$ cat config.mk
export PLATFORM = ihp-sg13g2
export DESIGN_NAME = alu_muldiv_sequencer_flat
export DESIGN_NICKNAME = d
export VERILOG_FILES = /design/src/rtl/alu_muldiv_sequencer_if.sv /design/src/rtl/alu_muldiv_sequencer.sv /design/src/flat_wrapper.sv
export SDC_FILE = /design/constraint.sdc
export NUM_CORES = 1
export LEC_CHECK = 0
export BUFFER_PORTS_ARGS = -buffer_cell sg13g2_buf_4
export CAP_MARGIN = 40
export CORE_MARGIN = 20
export CORE_UTILIZATION = 55
export DETAILED_ROUTE_END_ITERATION = 8
export GPL_ROUTABILITY_DRIVEN = 0
export PLACE_DENSITY_LB_ADDON = 0.25
export SYNTH_ARGS = -nofsm -noshare
export SYNTH_HDL_FRONTEND = slang
export SYNTH_SLANG_ARGS = --single-unit
$ cat constraint.sdc
create_clock -name clk -period 1.3 [get_ports clk]
set_input_delay 0.065 -clock clk [delete_from_list [all_inputs] [get_ports clk]]
set_output_delay 0.065 -clock clk [all_outputs]
set_load 0.01 [all_outputs]
$ cat src/rtl/alu_muldiv_sequencer_if.sv
// alu_muldiv_sequencer_if: request/result handshake plus shared-ALU drive and return bundle
interface alu_muldiv_sequencer_if #(parameter int WIDTH = 24);
  logic             start;
  logic             op;
  logic [WIDTH-1:0] opa;
  logic [WIDTH-1:0] opb;
  logic             busy;
  logic             done;
  logic             div_by_zero;
  logic [WIDTH-1:0] result_hi;
  logic [WIDTH-1:0] result_lo;
  logic [WIDTH-1:0] alu_a;
  logic [WIDTH-1:0] alu_b;
  logic [4:0]       alu_ctl;
  logic             alu_cin;
  logic [WIDTH-1:0] alu_result;
  logic             alu_cout;
  modport master (
    output start, op, opa, opb, alu_result, alu_cout,
    input  busy, done, div_by_zero, result_hi, result_lo, alu_a, alu_b, alu_ctl, alu_cin
  );
  modport slave (
    input  start, op, opa, opb, alu_result, alu_cout,
    output busy, done, div_by_zero, result_hi, result_lo, alu_a, alu_b, alu_ctl, alu_cin
  );
endinterface

$ cat src/rtl/alu_muldiv_sequencer.sv
// alu_muldiv_sequencer: shift-add multiply / restoring divide, one shared-ALU op per cycle
module alu_muldiv_sequencer #(
  parameter int WIDTH = 24
) (
  input logic                  clk,
  input logic                  rst_n,
  alu_muldiv_sequencer_if.slave bus
);
  localparam int CW = $clog2(WIDTH);
  typedef enum logic [1:0] {IDLE, RUN, DONE} state_t;
  state_t           state_q;
  logic             op_q, busy_q, done_q, dbz_q;
  logic [CW-1:0]    cnt_q;
  logic [WIDTH-1:0] hi_q, lo_q, m_q, res_hi_q, res_lo_q;
  logic             run, sub, mul_c;
  logic [WIDTH-1:0] rs, qs, mul_hi, hi_d, lo_d;
  // hi_q/lo_q hold P_hi/P_lo for multiply and R/Q for divide; m_q is M or D
  always_comb begin
    run     = state_q == RUN;
    rs      = {hi_q[WIDTH-2:0], lo_q[WIDTH-1]};
    qs      = {lo_q[WIDTH-2:0], 1'b0};
    bus.alu_a   = run ? (op_q ? rs : hi_q) : '0;
    bus.alu_b   = run ? m_q : '0;
    bus.alu_ctl = run ? (op_q ? 5'b01010 : 5'b00010) : 5'b00000;
    bus.alu_cin = run & op_q;
    mul_hi  = lo_q[0] ? bus.alu_result : hi_q;
    mul_c   = lo_q[0] & bus.alu_cout;
    sub     = hi_q[WIDTH-1] | bus.alu_cout;
    hi_d    = op_q ? (sub ? bus.alu_result : rs) : {mul_c, mul_hi[WIDTH-1:1]};
    lo_d    = op_q ? (qs | {{(WIDTH-1){1'b0}}, sub}) : {mul_hi[0], lo_q[WIDTH-1:1]};
  end
  // control FSM with registered handshake and result outputs
  always_ff @(posedge clk or negedge rst_n) begin
    if (!rst_n) begin
      state_q  <= IDLE;
      op_q     <= 1'b0;
      busy_q   <= 1'b0;
      done_q   <= 1'b0;
      dbz_q    <= 1'b0;
      cnt_q    <= '0;
      hi_q     <= '0;
      lo_q     <= '0;
      m_q      <= '0;
      res_hi_q <= '0;
      res_lo_q <= '0;
    end else begin
      case (state_q)
        IDLE: if (bus.start) begin
          op_q   <= bus.op;
          cnt_q  <= '0;
          busy_q <= 1'b1;
          hi_q   <= '0;
          lo_q   <= bus.opa;
          m_q    <= bus.opb;
          if (bus.op && bus.opb == '0) begin
            state_q  <= DONE;
            done_q   <= 1'b1;
            dbz_q    <= 1'b1;
            res_hi_q <= bus.opa;
            res_lo_q <= '1;
          end else begin
            state_q <= RUN;
            dbz_q   <= 1'b0;
          end
        end
        RUN: begin
          hi_q  <= hi_d;
          lo_q  <= lo_d;
          cnt_q <= cnt_q + CW'(1);
          if (cnt_q == CW'(WIDTH - 1)) begin
            state_q  <= DONE;
            done_q   <= 1'b1;
            res_hi_q <= hi_d;
            res_lo_q <= lo_d;
          end
        end
        default: begin
          state_q <= IDLE;
          busy_q  <= 1'b0;
          done_q  <= 1'b0;
        end
      endcase
    end
  end
  assign bus.busy        = busy_q;
  assign bus.done        = done_q;
  assign bus.div_by_zero = dbz_q;
  assign bus.result_hi   = res_hi_q;
  assign bus.result_lo   = res_lo_q;
endmodule

$ cat src/flat_wrapper.sv
// flat-port wrapper written by rule: the top's interface ports become plain ports
module alu_muldiv_sequencer_flat 
#(
  parameter int WIDTH = 24
)
  (clk, rst_n, bus_start, bus_op, bus_opa, bus_opb, bus_alu_result, bus_alu_cout, bus_busy, bus_done, bus_div_by_zero, bus_result_hi, bus_result_lo, bus_alu_a, bus_alu_b, bus_alu_ctl, bus_alu_cin);
  alu_muldiv_sequencer_if #(.WIDTH(WIDTH)) bus_i ();
  input logic clk;
  input logic rst_n;
  input wire logic [$bits(bus_i.start)-1:0] bus_start;
  input wire logic [$bits(bus_i.op)-1:0] bus_op;
  input wire logic [$bits(bus_i.opa)-1:0] bus_opa;
  input wire logic [$bits(bus_i.opb)-1:0] bus_opb;
  input wire logic [$bits(bus_i.alu_result)-1:0] bus_alu_result;
  input wire logic [$bits(bus_i.alu_cout)-1:0] bus_alu_cout;
  output wire logic [$bits(bus_i.busy)-1:0] bus_busy;
  output wire logic [$bits(bus_i.done)-1:0] bus_done;
  output wire logic [$bits(bus_i.div_by_zero)-1:0] bus_div_by_zero;
  output wire logic [$bits(bus_i.result_hi)-1:0] bus_result_hi;
  output wire logic [$bits(bus_i.result_lo)-1:0] bus_result_lo;
  output wire logic [$bits(bus_i.alu_a)-1:0] bus_alu_a;
  output wire logic [$bits(bus_i.alu_b)-1:0] bus_alu_b;
  output wire logic [$bits(bus_i.alu_ctl)-1:0] bus_alu_ctl;
  output wire logic [$bits(bus_i.alu_cin)-1:0] bus_alu_cin;
  assign bus_i.start = bus_start;
  assign bus_i.op = bus_op;
  assign bus_i.opa = bus_opa;
  assign bus_i.opb = bus_opb;
  assign bus_i.alu_result = bus_alu_result;
  assign bus_i.alu_cout = bus_alu_cout;
  assign bus_busy = bus_i.busy;
  assign bus_done = bus_i.done;
  assign bus_div_by_zero = bus_i.div_by_zero;
  assign bus_result_hi = bus_i.result_hi;
  assign bus_result_lo = bus_i.result_lo;
  assign bus_alu_a = bus_i.alu_a;
  assign bus_alu_b = bus_i.alu_b;
  assign bus_alu_ctl = bus_i.alu_ctl;
  assign bus_alu_cin = bus_i.alu_cin;
  alu_muldiv_sequencer #(.WIDTH(WIDTH)) u_core (.clk(clk), .rst_n(rst_n), .bus(bus_i));
endmodule
==> results of run 1 <==
-- cell type report --
class,count,area (µm²),share of cell area (%)
Clock inverter,3,16.33,0.08403
Timing Repair Buffer,379,5062,26.05
Sequential cell,131,6427,33.07
Clock buffer,49,1504,7.740
Tie cell,3,21.77,0.1120
Multi-Input combinational cell,485,5833,30.02
Inverter,104,567.9,2.923
-- kinds of logic after synthesis --
| family | after synthesis |
|---|---|
| AO/OA/AOI/OAI | 212 |
| buffers and inverters | 169 |
| flip-flops | 131 |
| multiplexers | 117 |
| other | 1 |
| AND/OR/NAND/NOR | 156 |
-- routing by layer --
layer   GRT usage, %  vias up
Metal5             0        -
Metal4         1.075        6
Metal3         17.58      375
Metal2         33.24     3480
Metal1             -     3510
-- state kept, by name, indices dropped and copies added (netlist names) --
signal / cells
u_core.bus.result_hi: 24
u_core.cnt_q: 5
u_core.op_q: 1
u_core.hi_q: 24
u_core.state_q: 2
u_core.bus.div_by_zero: 1
u_core.lo_q: 24
u_core.bus.result_lo: 24
u_core.bus.done: 1
u_core.bus.busy: 1
u_core.m_q: 24
-- worst max-delay path, delay by kind of cell, from the launching register on --
family | cells | cell delay (ps)
AO/OA/AOI/OAI | 2 | 330
flip-flops | 1 | 200
AND/OR/NAND/NOR | 2 | 320
multiplexers | 1 | 140
buffers and inverters | 2 | 250
-- through the flow --
step           util, %  worst slack (ps)
3_3_place_gp     70.03             57.54
4_1_cts          80.71            0.2138
3_5_place_dp     70.06            -48.86
6_report         82.13            -52.81
5_1_grt          82.13            -52.94
2_1_floorplan        -             176.1
-- final timing paths --
path | from | to | slack (ps) | cells after the start
max | u_core.cnt_q[1] | u_core.bus.result_hi[12] | -50 | 7
min | bus_opa[3] | u_core.lo_q[3] | 5 | 4
max reg2reg | u_core.cnt_q[1] | u_core.bus.result_hi[12] | -50 | 7
min reg2reg | u_core.bus.result_lo[13] | u_core.bus.result_lo[13] | 290 | 2
max in group asynchronous | rst_n | u_core.hi_q[11] | 460 | 4
min in group asynchronous | rst_n | u_core.m_q[19] | 300 | 2
-- Yosys cell counts, types with 23 or more instances --
| master | n | area share [%] |
|---|---|---|
| a21o_1 | 49 | 4.6 |
| a21oi_1 | 52 | 3.5 |
| a221oi_1 | 23 | 2.5 |
| a22oi_1 | 28 | 2.2 |
| and2_1 | 26 | 1.7 |
| buf_1 | 33 | 1.8 |
| dfrbpq_1 | 131 | 47 |
| inv_1 | 103 | 4.1 |
| mux2_1 | 117 | 16 |
| nand2_1 | 34 | 1.8 |
| nand2b_1 | 49 | 3.3 |
| nor2_1 | 26 | 1.4 |
| o21ai_1 | 60 | 4.0 |
-- power by group --
group	internal (W)	switching [W]	total, W
registers	0.00752	0.000896	0.00842
logic	0.00493	0.00409	0.00902
clock network	0.00365	0.00156	0.00521
total	0.0161	0.00655	0.0227
-- what timing repair did --
item,4_1_cts,5_1_grt
endpoints found under the setup margin,63,97
pin swaps,2,12
resized for setup,28,45
hold buffers,49,1
hold endpoints to repair,56,1
setup buffers,9,14
==> results.json, run 1 <==
{
  "drive_above_1_share_pct": 26.69,
  "dr.first_iter.drc_count": 674,
  "critPathCaptureType": "flop",
  "cap_violations": 0,
  "clock_latency_ps": 370,
  "chipHeight_um": 196.8,
  "core_area_um2": 23660,
  "synth_compound_area_share_pct": 16.83,
  "totalNegativeSetupSlack_ps": -918.0,
  "io_pins": 182,
  "skew_ps": 8.134,
  "grt_pass1_vias": 7391,
  "routedWlPerCell_um": 33.24,
  "cp-start-kind": "flop",
  "drv_slew": 0,
  "dpl.hpwl_mm": 25.84,
  "critical_path_required_ps": 1540,
  "place_area_um2": 16580,
  "routed.top_layer": "Metal5",
  "cts-root-buf": "buf_8",
  "power_density_nw_per_um2": 1166,
  "overflow": 0,
  "fin_crit_sh_pct": 104.1,
  "ys_warn_count": 1,
  "routed-wl-metal3_mm": 15.33,
  "hold_viol": 0,
  "area_delta_synth_final_pct": 43.72,
  "cts_made_buffers": 49,
  "worstHoldPathType": "in -> reg",
  "grt_pass1_wl_mm": 55.10,
  "setup_viol": 36,
  "grtUsageTotal_pct": 12.49,
  "slowest_stage": "dfrbpq_2",
  "clock_sinks": 131,
  "metal4_length_mm": 2.713,
  "synth-seq-cells": 131,
  "dr.pass1.iters": 5,
  "nFillCells": 786,
  "route.detailed.drc": 0,
  "fin_cells": 1154,
  "crit_path_max_fanout": 6,
  "synth_ff_type": "dfrbpq_1",
  "clock_path_buffers": 3,
  "synth_comb_area_leader": "compound AO/OA/AOI/OAI gates",
  "wirelength_mm": 38.36,
  "yosysSeqAreaShare_pct": 47.47,
  "drv_fanout": 1,
  "yosys.area_share.simple_pct": 10.16,
  "peakVddDrop_mv": 13.90,
  "min_period_ps": 1353,
  "grt_max_degree": 17,
  "setup_ws_ps": -52.81,
  "h-tree-depth": 5,
  "syn_inst": 786,
  "cts.clk_slew.worst_paths_ps": 30,
  "synth_xor_area_share_pct": 0,
  "diodes": 0,
  "vias_per_cell": 6.387,
  "dp_cells": 1033,
  "cts_tree": "done",
  "antenna_found_initial": 0,
  "p_leak_nw": 485.4,
  "io_buffers": 178,
  "outcome": "finished, violations left",
  "grt_setup_unrepaired": "true",
  "violations": "max-fanout violations, negative setup slack",
  "layout.cells.most_common_list": "180 x buf_4, 126 x dfrbpq_1, 117 x mux2_1, 106 x inv_1, 96 x buf_1",
  "initial_core_util_pct": 57.15,
  "netlist_area_um2": 13520,
  "finalInstanceArea_um2": 19430,
  "path_common_cell": "o21ai_1",
  "via_count": 7371,
  "cp.arrival_ps": 1600,
  "critPathMaxStageDelay_ps": 200,
  "postRouteAntennaNets": 0,
  "design_power_total_w": 0.02265,
  "crit_chain": "nand3_1, o21ai_1, nor2b_2, o21ai_1, buf_4, buf_8, mux2_1",
  "fmax_mhz": 739.2,
  "final_common_cell": "buf_4",
  "taps": 0,
  "worstSetupPathType": "reg -> reg",
  "synthMuxAreaShare_pct": 15.70,
  "worstMarginPinSlew_ps": 351.1,
  "finish.net_count": 1230,
  "yosysUniqueCellTypes": 30,
  "wirelength_metal2_mm": 20.28,
  "rows": 40,
  "maxSlewHeadroom_pct": 86.00,
  "avgSynthCellArea_um2": 17.20,
  "hold_slack_ps": 5.128,
  "design.die.area_um2": 38730,
  "die_width_um": 196.8
}
Note: power is estimated with default switching activity, not from simulation.
==> run 2: changes to the inputs <==
- CORE_UTILIZATION: 55 -> 56
- PLACE_DENSITY: not set -> 0.83
- PLACE_DENSITY_LB_ADDON: 0.25 -> not set
- SETUP_SLACK_MARGIN: not set -> 0.15
==> run 2 against run 1 <==
Effect of this change: the run still ends with max-fanout violations, negative setup slack unresolved; first-iteration DRC count rose by 23%; critical path depth is 5 higher; setup slack lost 27 ps; clock power increased by 2%; clock-buffer cell count stayed put; critical endpoint is now u_core.state_q[0].
==> results.json, run 2 (synthesis gave the netlist of run 1 again) <==
{
  "outcome": "finished, violations left",
  "violations": "max-fanout violations, negative setup slack",
  "dpl.hpwl_mm": 25.20,
  "peakVddDrop_mv": 18.14,
  "fmax_mhz": 724.6,
  "cts.clk_slew.worst_paths_ps": 30,
  "min_period_ps": 1380,
  "worstMarginPinSlew_ps": 324.6,
  "power.internal_w": 0.01756,
  "cap_violations": 0,
  "grt_max_degree": 17,
  "antenna_found_initial": 0,
  "regToRegStartpoint": "u_core.state_q[1]",
  "design.die.area_um2": 38180,
  "grt_pass1_vias": 7600,
  "drive_above_1_share_pct": 32.68,
  "crit_start": "u_core.state_q[1]",
  "clkPwrFrac_pct": 21.2,
  "crit_buf_inv": 9,
  "worstSetupPathType": "reg -> reg",
  "cts_made_buffers": 49,
  "cp-start-kind": "flop",
  "grtUsageTotal_pct": 13.68,
  "area_delta_synth_final_pct": 53.64,
  "wirelength_mm": 44.37,
  "p_leak_nw": 448.6,
  "dr.pass1.iters": 6,
  "grt_setup_unrepaired": "true",
  "fin_crit_sh_pct": 106.2,
  "seqPwrFrac_pct": 33.7,
  "metal4_length_mm": 4.810,
  "layout.cells.most_common_list": "146 x buf_4, 126 x dfrbpq_1, 117 x mux2_1, 105 x inv_1, 103 x buf_8",
  "critPathCaptureType": "flop",
  "hold_viol": 0,
  "io_buffers": 178,
  "die_width_um": 195.4,
  "switchingPower_w": 0.007555,
  "chipHeight_um": 195.4,
  "core_area_um2": 23440,
  "cp.arrival_ps": 1580,
  "critical_path_required_ps": 1500,
  "critPathTopFamily": "buffers and inverters",
  "postRouteAntennaNets": 0,
  "wirelength_metal2_mm": 22.06,
  "drv_slew": 0,
  "via_count": 8030,
  "vias_per_cell": 6.852,
  "io_pins": 182,
  "clock_latency_ps": 380,
  "rows": 40,
  "overflow": 0,
  "initial_core_util_pct": 57.68,
  "nFillCells": 575,
  "power_density_nw_per_um2": 1209,
  "maxSlewHeadroom_pct": 87.05,
  "multi_input_area_um2": 6046,
  "dr.first_iter.drc_count": 826,
  "combPwrFrac_pct": 45.2,
  "place_area_um2": 16440,
  "clock_path_buffers": 3,
  "taps": 0,
  "worstHoldStart": "bus_alu_result[5]",
  "crit_path_max_fanout": 5,
  "setup_ws_ps": -80.16,
  "dp_slack_ps": 28.51,
  "cts_tree": "done",
  "regArea_um2": 6427,
  "finalInstanceArea_um2": 20770,
  "routed-wl-metal3_mm": 17.45,
  "path_common_cell": "buf_1",
  "route.detailed.drc": 0,
  "finish.net_count": 1248,
  "skew_ps": 12.57,
  "setup_viol": 2,
  "cts-root-buf": "buf_8",
  "worstHoldPathType": "in -> reg",
  "clock_sinks": 131,
  "final_common_cell": "buf_4",
  "h-tree-depth": 5,
  "design_power_total_w": 0.02512,
  "diodes": 0,
  "grt_pass1_wl_mm": 59.18,
  "switching_share_pct": 30.08,
  "slowest_stage": "dfrbpq_2",
  "routedWlPerCell_um": 37.86,
  "drv_fanout": 1,
  "critPathMaxStageDelay_ps": 190,
  "crit_chain": "nand2b_2, inv_4, o21ai_1, buf_1, buf_1, buf_1, buf_1, buf_1, buf_1, buf_1, buf_2, o21ai_1"
}
==> run 2: metal layers <==
metal / vias to the layer above / track usage, % / part of all wire (%)
Metal4: 8 / 1.171 / 11
Metal2: 3833 / 36.12 / 50
Metal3: 636 / 19.47 / 39
Metal5: - / 0 / 0.12
Metal1: 3553 / - / -
==> run 2: worst reg2reg max path: cells and delay by family, from the launching register on <==
family	cells	stage delay [ps]
simple gates	1	190
compound gates	2	180
buf+inv	9	650
flops	1	190
==> run 2: timing repair <==
action                                  in CTS  in global routing
hold endpoints to repair                    71                  1
pin swaps                                   10                 30
hold buffers                                51                  1
endpoints found under the setup margin     108                165
setup buffers                               32                 14
gates cloned                                 0                  0
gates resized for setup                    139                 97
==> run 2: final timing paths <==
| kind | cells after the start | slack (ps) | to |
|---|---|---|---|
| setup / recovery | 12 | -80 | u_core.state_q[0] |
| hold / removal | 5 | 60 | u_core.hi_q[5] |
| setup reg to reg | 12 | -80 | u_core.state_q[0] |
| hold reg to reg | 2 | 290 | u_core.bus.result_lo[15] |
| max in group asynchronous | 4 | 480 | u_core.hi_q[1] |
| min in group asynchronous | 2 | 320 | u_core.m_q[15] |
==> run 2: layout make-up <==
cell class | count | area share, %
clock buffer | 49 | 7.241
multi-input combinational | 485 | 29.10
sequential | 131 | 30.94
timing repair buffer | 397 | 29.78
clock inverter | 3 | 0.07861
inverter | 104 | 2.760
tie | 3 | 0.1048
==> run 2: power groups by stage <==
stage	combinational [W]	sequential (W)	clock, W
4_1_cts	0.00945	0.00830	0.00519
3_3_place_gp	0.00737	0.00829	0
3_5_place_dp	0.00753	0.00831	0
2_1_floorplan	0.00489	0.00810	0
6_report	0.0113	0.00845	0.00532
5_1_grt	0.0119	0.00855	0.00547
==> run 2: metrics by stage <==
stage / setup TNS (ps) / std cells / hold slack (ps) / util (%)
after floorplan: 0 / 788 / 162.0 / -
after detailed placement: 0 / 1022 / 263.9 / 70.12
after CTS: 0 / 1157 / 13.49 / 85.19
after global routing: -819.7 / 1172 / 52.70 / 88.61
after global placement: 0 / 1022 / 263.0 / 70.12
final: -80.18 / 1172 / 57.97 / 88.61
==> run 3: changes to the inputs <==
- CORE_UTILIZATION: 56 -> 40
- PLACE_DENSITY: 0.83 -> 0.62
- SLEW_MARGIN: not set -> 5
- clock period: 1.3 -> 1.8 ns (I/O delays scaled with it)
==> run 3 against run 2 <==
Effect of this change: the flow finishes with violations (max-fanout violations); register-to-register slack improved by 370 ps; total power fell by 40%; global-route usage fell by 4.9 points; first-iteration DRC count fell by 73%; final area fell by 11%; setup slack improved by 360 ps; die area rose by 31%; non-clock buffer count fell by 66; clock skew fell by 6.9 ps; critical path type is now reg -> out.
==> results.json, run 3 (synthesis gave the netlist of run 1 again) <==
{
  "clock_latency_ps": 370,
  "grt_pass1_vias": 6903,
  "drive_above_1_share_pct": 23.24,
  "cap_violations": 0,
  "clock_sinks": 131,
  "p_leak_nw": 1044,
  "dr.pass1.iters": 4,
  "critical_path_required_ps": 1710,
  "final_common_cell": "buf_4",
  "rr_worst_depth": 7,
  "cts_tree": "done",
  "chipHeight_um": 223.9,
  "routed-wl-metal3_mm": 15.06,
  "design.die.area_um2": 50110,
  "diodes": 0,
  "initial_core_util_pct": 41.51,
  "holdPathStages": 4,
  "io_pins": 182,
  "crit_start": "u_core.state_q[1]",
  "fmax_mhz": 658.4,
  "setup_ws_ps": 281.2,
  "cts.clk_slew.worst_paths_ps": 20,
  "core_area_um2": 32580,
  "postRouteAntennaNets": 0,
  "cts-root-buf": "buf_8",
  "r2r-end": "u_core.bus.result_lo[17]",
  "drv_fanout": 1,
  "antenna_found_initial": 0,
  "worstMarginPinSlew_ps": 307.5,
  "layout.cells.most_common_list": "181 x buf_4, 131 x dfrbpq_1, 117 x mux2_1, 106 x inv_1, 94 x buf_1",
  "crit_path_max_fanout": 8,
  "worstHoldPathType": "in -> reg",
  "io_buffers": 178,
  "hold_viol": 0,
  "grt_pass1_wl_mm": 50.47,
  "drv_slew": 0,
  "wirelength_metal2_mm": 17.60,
  "setup_viol": 0,
  "final_util_pct": 56.49,
  "critPathCaptureType": "output port",
  "taps": 0,
  "h-tree-depth": 5,
  "dp_slack_ps": 327.6,
  "min_period_ps": 1519,
  "wirelength_mm": 33.33,
  "totalNegativeSetupSlack_ps": 0,
  "skew_ps": 5.644,
  "regToRegStartpoint": "u_core.cnt_q[0]",
  "hold_slack_ps": 18.00,
  "cts_made_buffers": 49,
  "power_density_nw_per_um2": 825.6,
  "vias_per_cell": 5.910,
  "finish.net_count": 1182,
  "crit_end": "bus_alu_a[11]",
  "dpl.hpwl_mm": 26.49,
  "cp.arrival_ps": 1430,
  "area_delta_synth_final_pct": 36.10,
  "worstSetupPathType": "reg -> out",
  "die_width_um": 223.9,
  "routedWlPerCell_um": 30.13,
  "dr.first_iter.drc_count": 219,
  "clock_path_buffers": 3,
  "cp-start-kind": "flop",
  "rows": 47,
  "route.detailed.drc": 0,
  "reg2reg_slack_ps": 290,
  "grt_max_degree": 17,
  "grt_setup_unrepaired": "true",
  "grtUsageTotal_pct": 8.789,
  "metal4_length_um": 669,
  "maxSlewHeadroom_pct": 87.74,
  "violations": "max-fanout violations",
  "outcome": "finished, violations left",
  "via_count": 6537,
  "overflow": 0,
  "peakVddDrop_mv": 11.05,
  "fin_crit_sh_pct": 84.38
}
==> run 3: cell count changes in the layout (fill, tap and decap cells not counted), moves of 10 or more <==
| cell | delta |
|---|---|
| a21oi_1 | +39 |
| a21oi_2 | -39 |
| and2_1 | +10 |
| and2_2 | -10 |
| buf_1 | +12 |
| buf_16 | -15 |
| buf_2 | -14 |
| buf_4 | +35 |
| buf_8 | -69 |
| dlygate4sd3_1 | -15 |
==> run 3: where the power goes <==
group	total, W	internal [W]	switching, W
Clock	0.00370	0.00263	0.00106
Combinational	0.00546	0.00291	0.00255
Sequential	0.00604	0.00542	0.000613
Total	0.0152	0.0110	0.00423
==> run 3: per-stage QoR <==
stage | cells | instance area [µm²] | total power (W)
floorplan | 788 | 13540 | 0.009375
global placement | 1015 | 16230 | 0.01136
detailed placement | 1015 | 16230 | 0.01139
global route | 1106 | 18400 | 0.01600
CTS | 1106 | 18370 | 0.01521
finish | 1106 | 18400 | 0.01519
==> run 3: worst min path at each step <==
stage | from | end | slack [ps]
floorplan | rst_n | u_core.bus.busy | 190
global placement | u_core.bus.result_lo[4] | u_core.bus.result_lo[4] | 280
detailed placement | u_core.bus.result_lo[6] | u_core.bus.result_lo[6] | 280
CTS | bus_opa[21] | u_core.lo_q[21] | 0.2
global route | bus_opa[9] | u_core.bus.result_hi[9] | 5
finish | bus_opa[2] | u_core.lo_q[2] | 20
==> run 3: worst max-delay path: stages (launching register included) <==
cell	delay [ps]
dfrbpq_1	220
nand2b_2	160
buf_1	110
buf_2	120
buf_2	120
buf_2	120
a21oi_1	90
buf_4	120
==> run 3: layout make-up <==
| type | count | area, µm² |
|---|---|---|
| Tie cell | 3 | 21.77 |
| Sequential cell | 131 | 6418 |
| Timing Repair Buffer | 331 | 4101 |
| Fill cell | 1743 | 14170 |
| Clock buffer | 49 | 1504 |
| Multi-Input combinational cell | 485 | 5773 |
| Clock inverter | 3 | 16.33 |
| Inverter | 104 | 567.9 |
==> run 3: layer usage <==
metal	global-route usage, %	up-vias	part of all wire (%)
Metal1	-	3420	-
Metal2	21.73	3017	53
Metal3	14.13	98	45
Metal4	0.1216	2	2.0
Metal5	0	-	0.0090
==> run 3: repair_timing <==
item | 4_1_cts | 5_1_grt
hold endpoints to repair | 38 | 0
hold buffers | 37 | 0
endpoints found under the setup margin | 14 | 22
pin swaps | 0 | 0
setup buffers | 2 | 0
resized for setup | 3 | 11
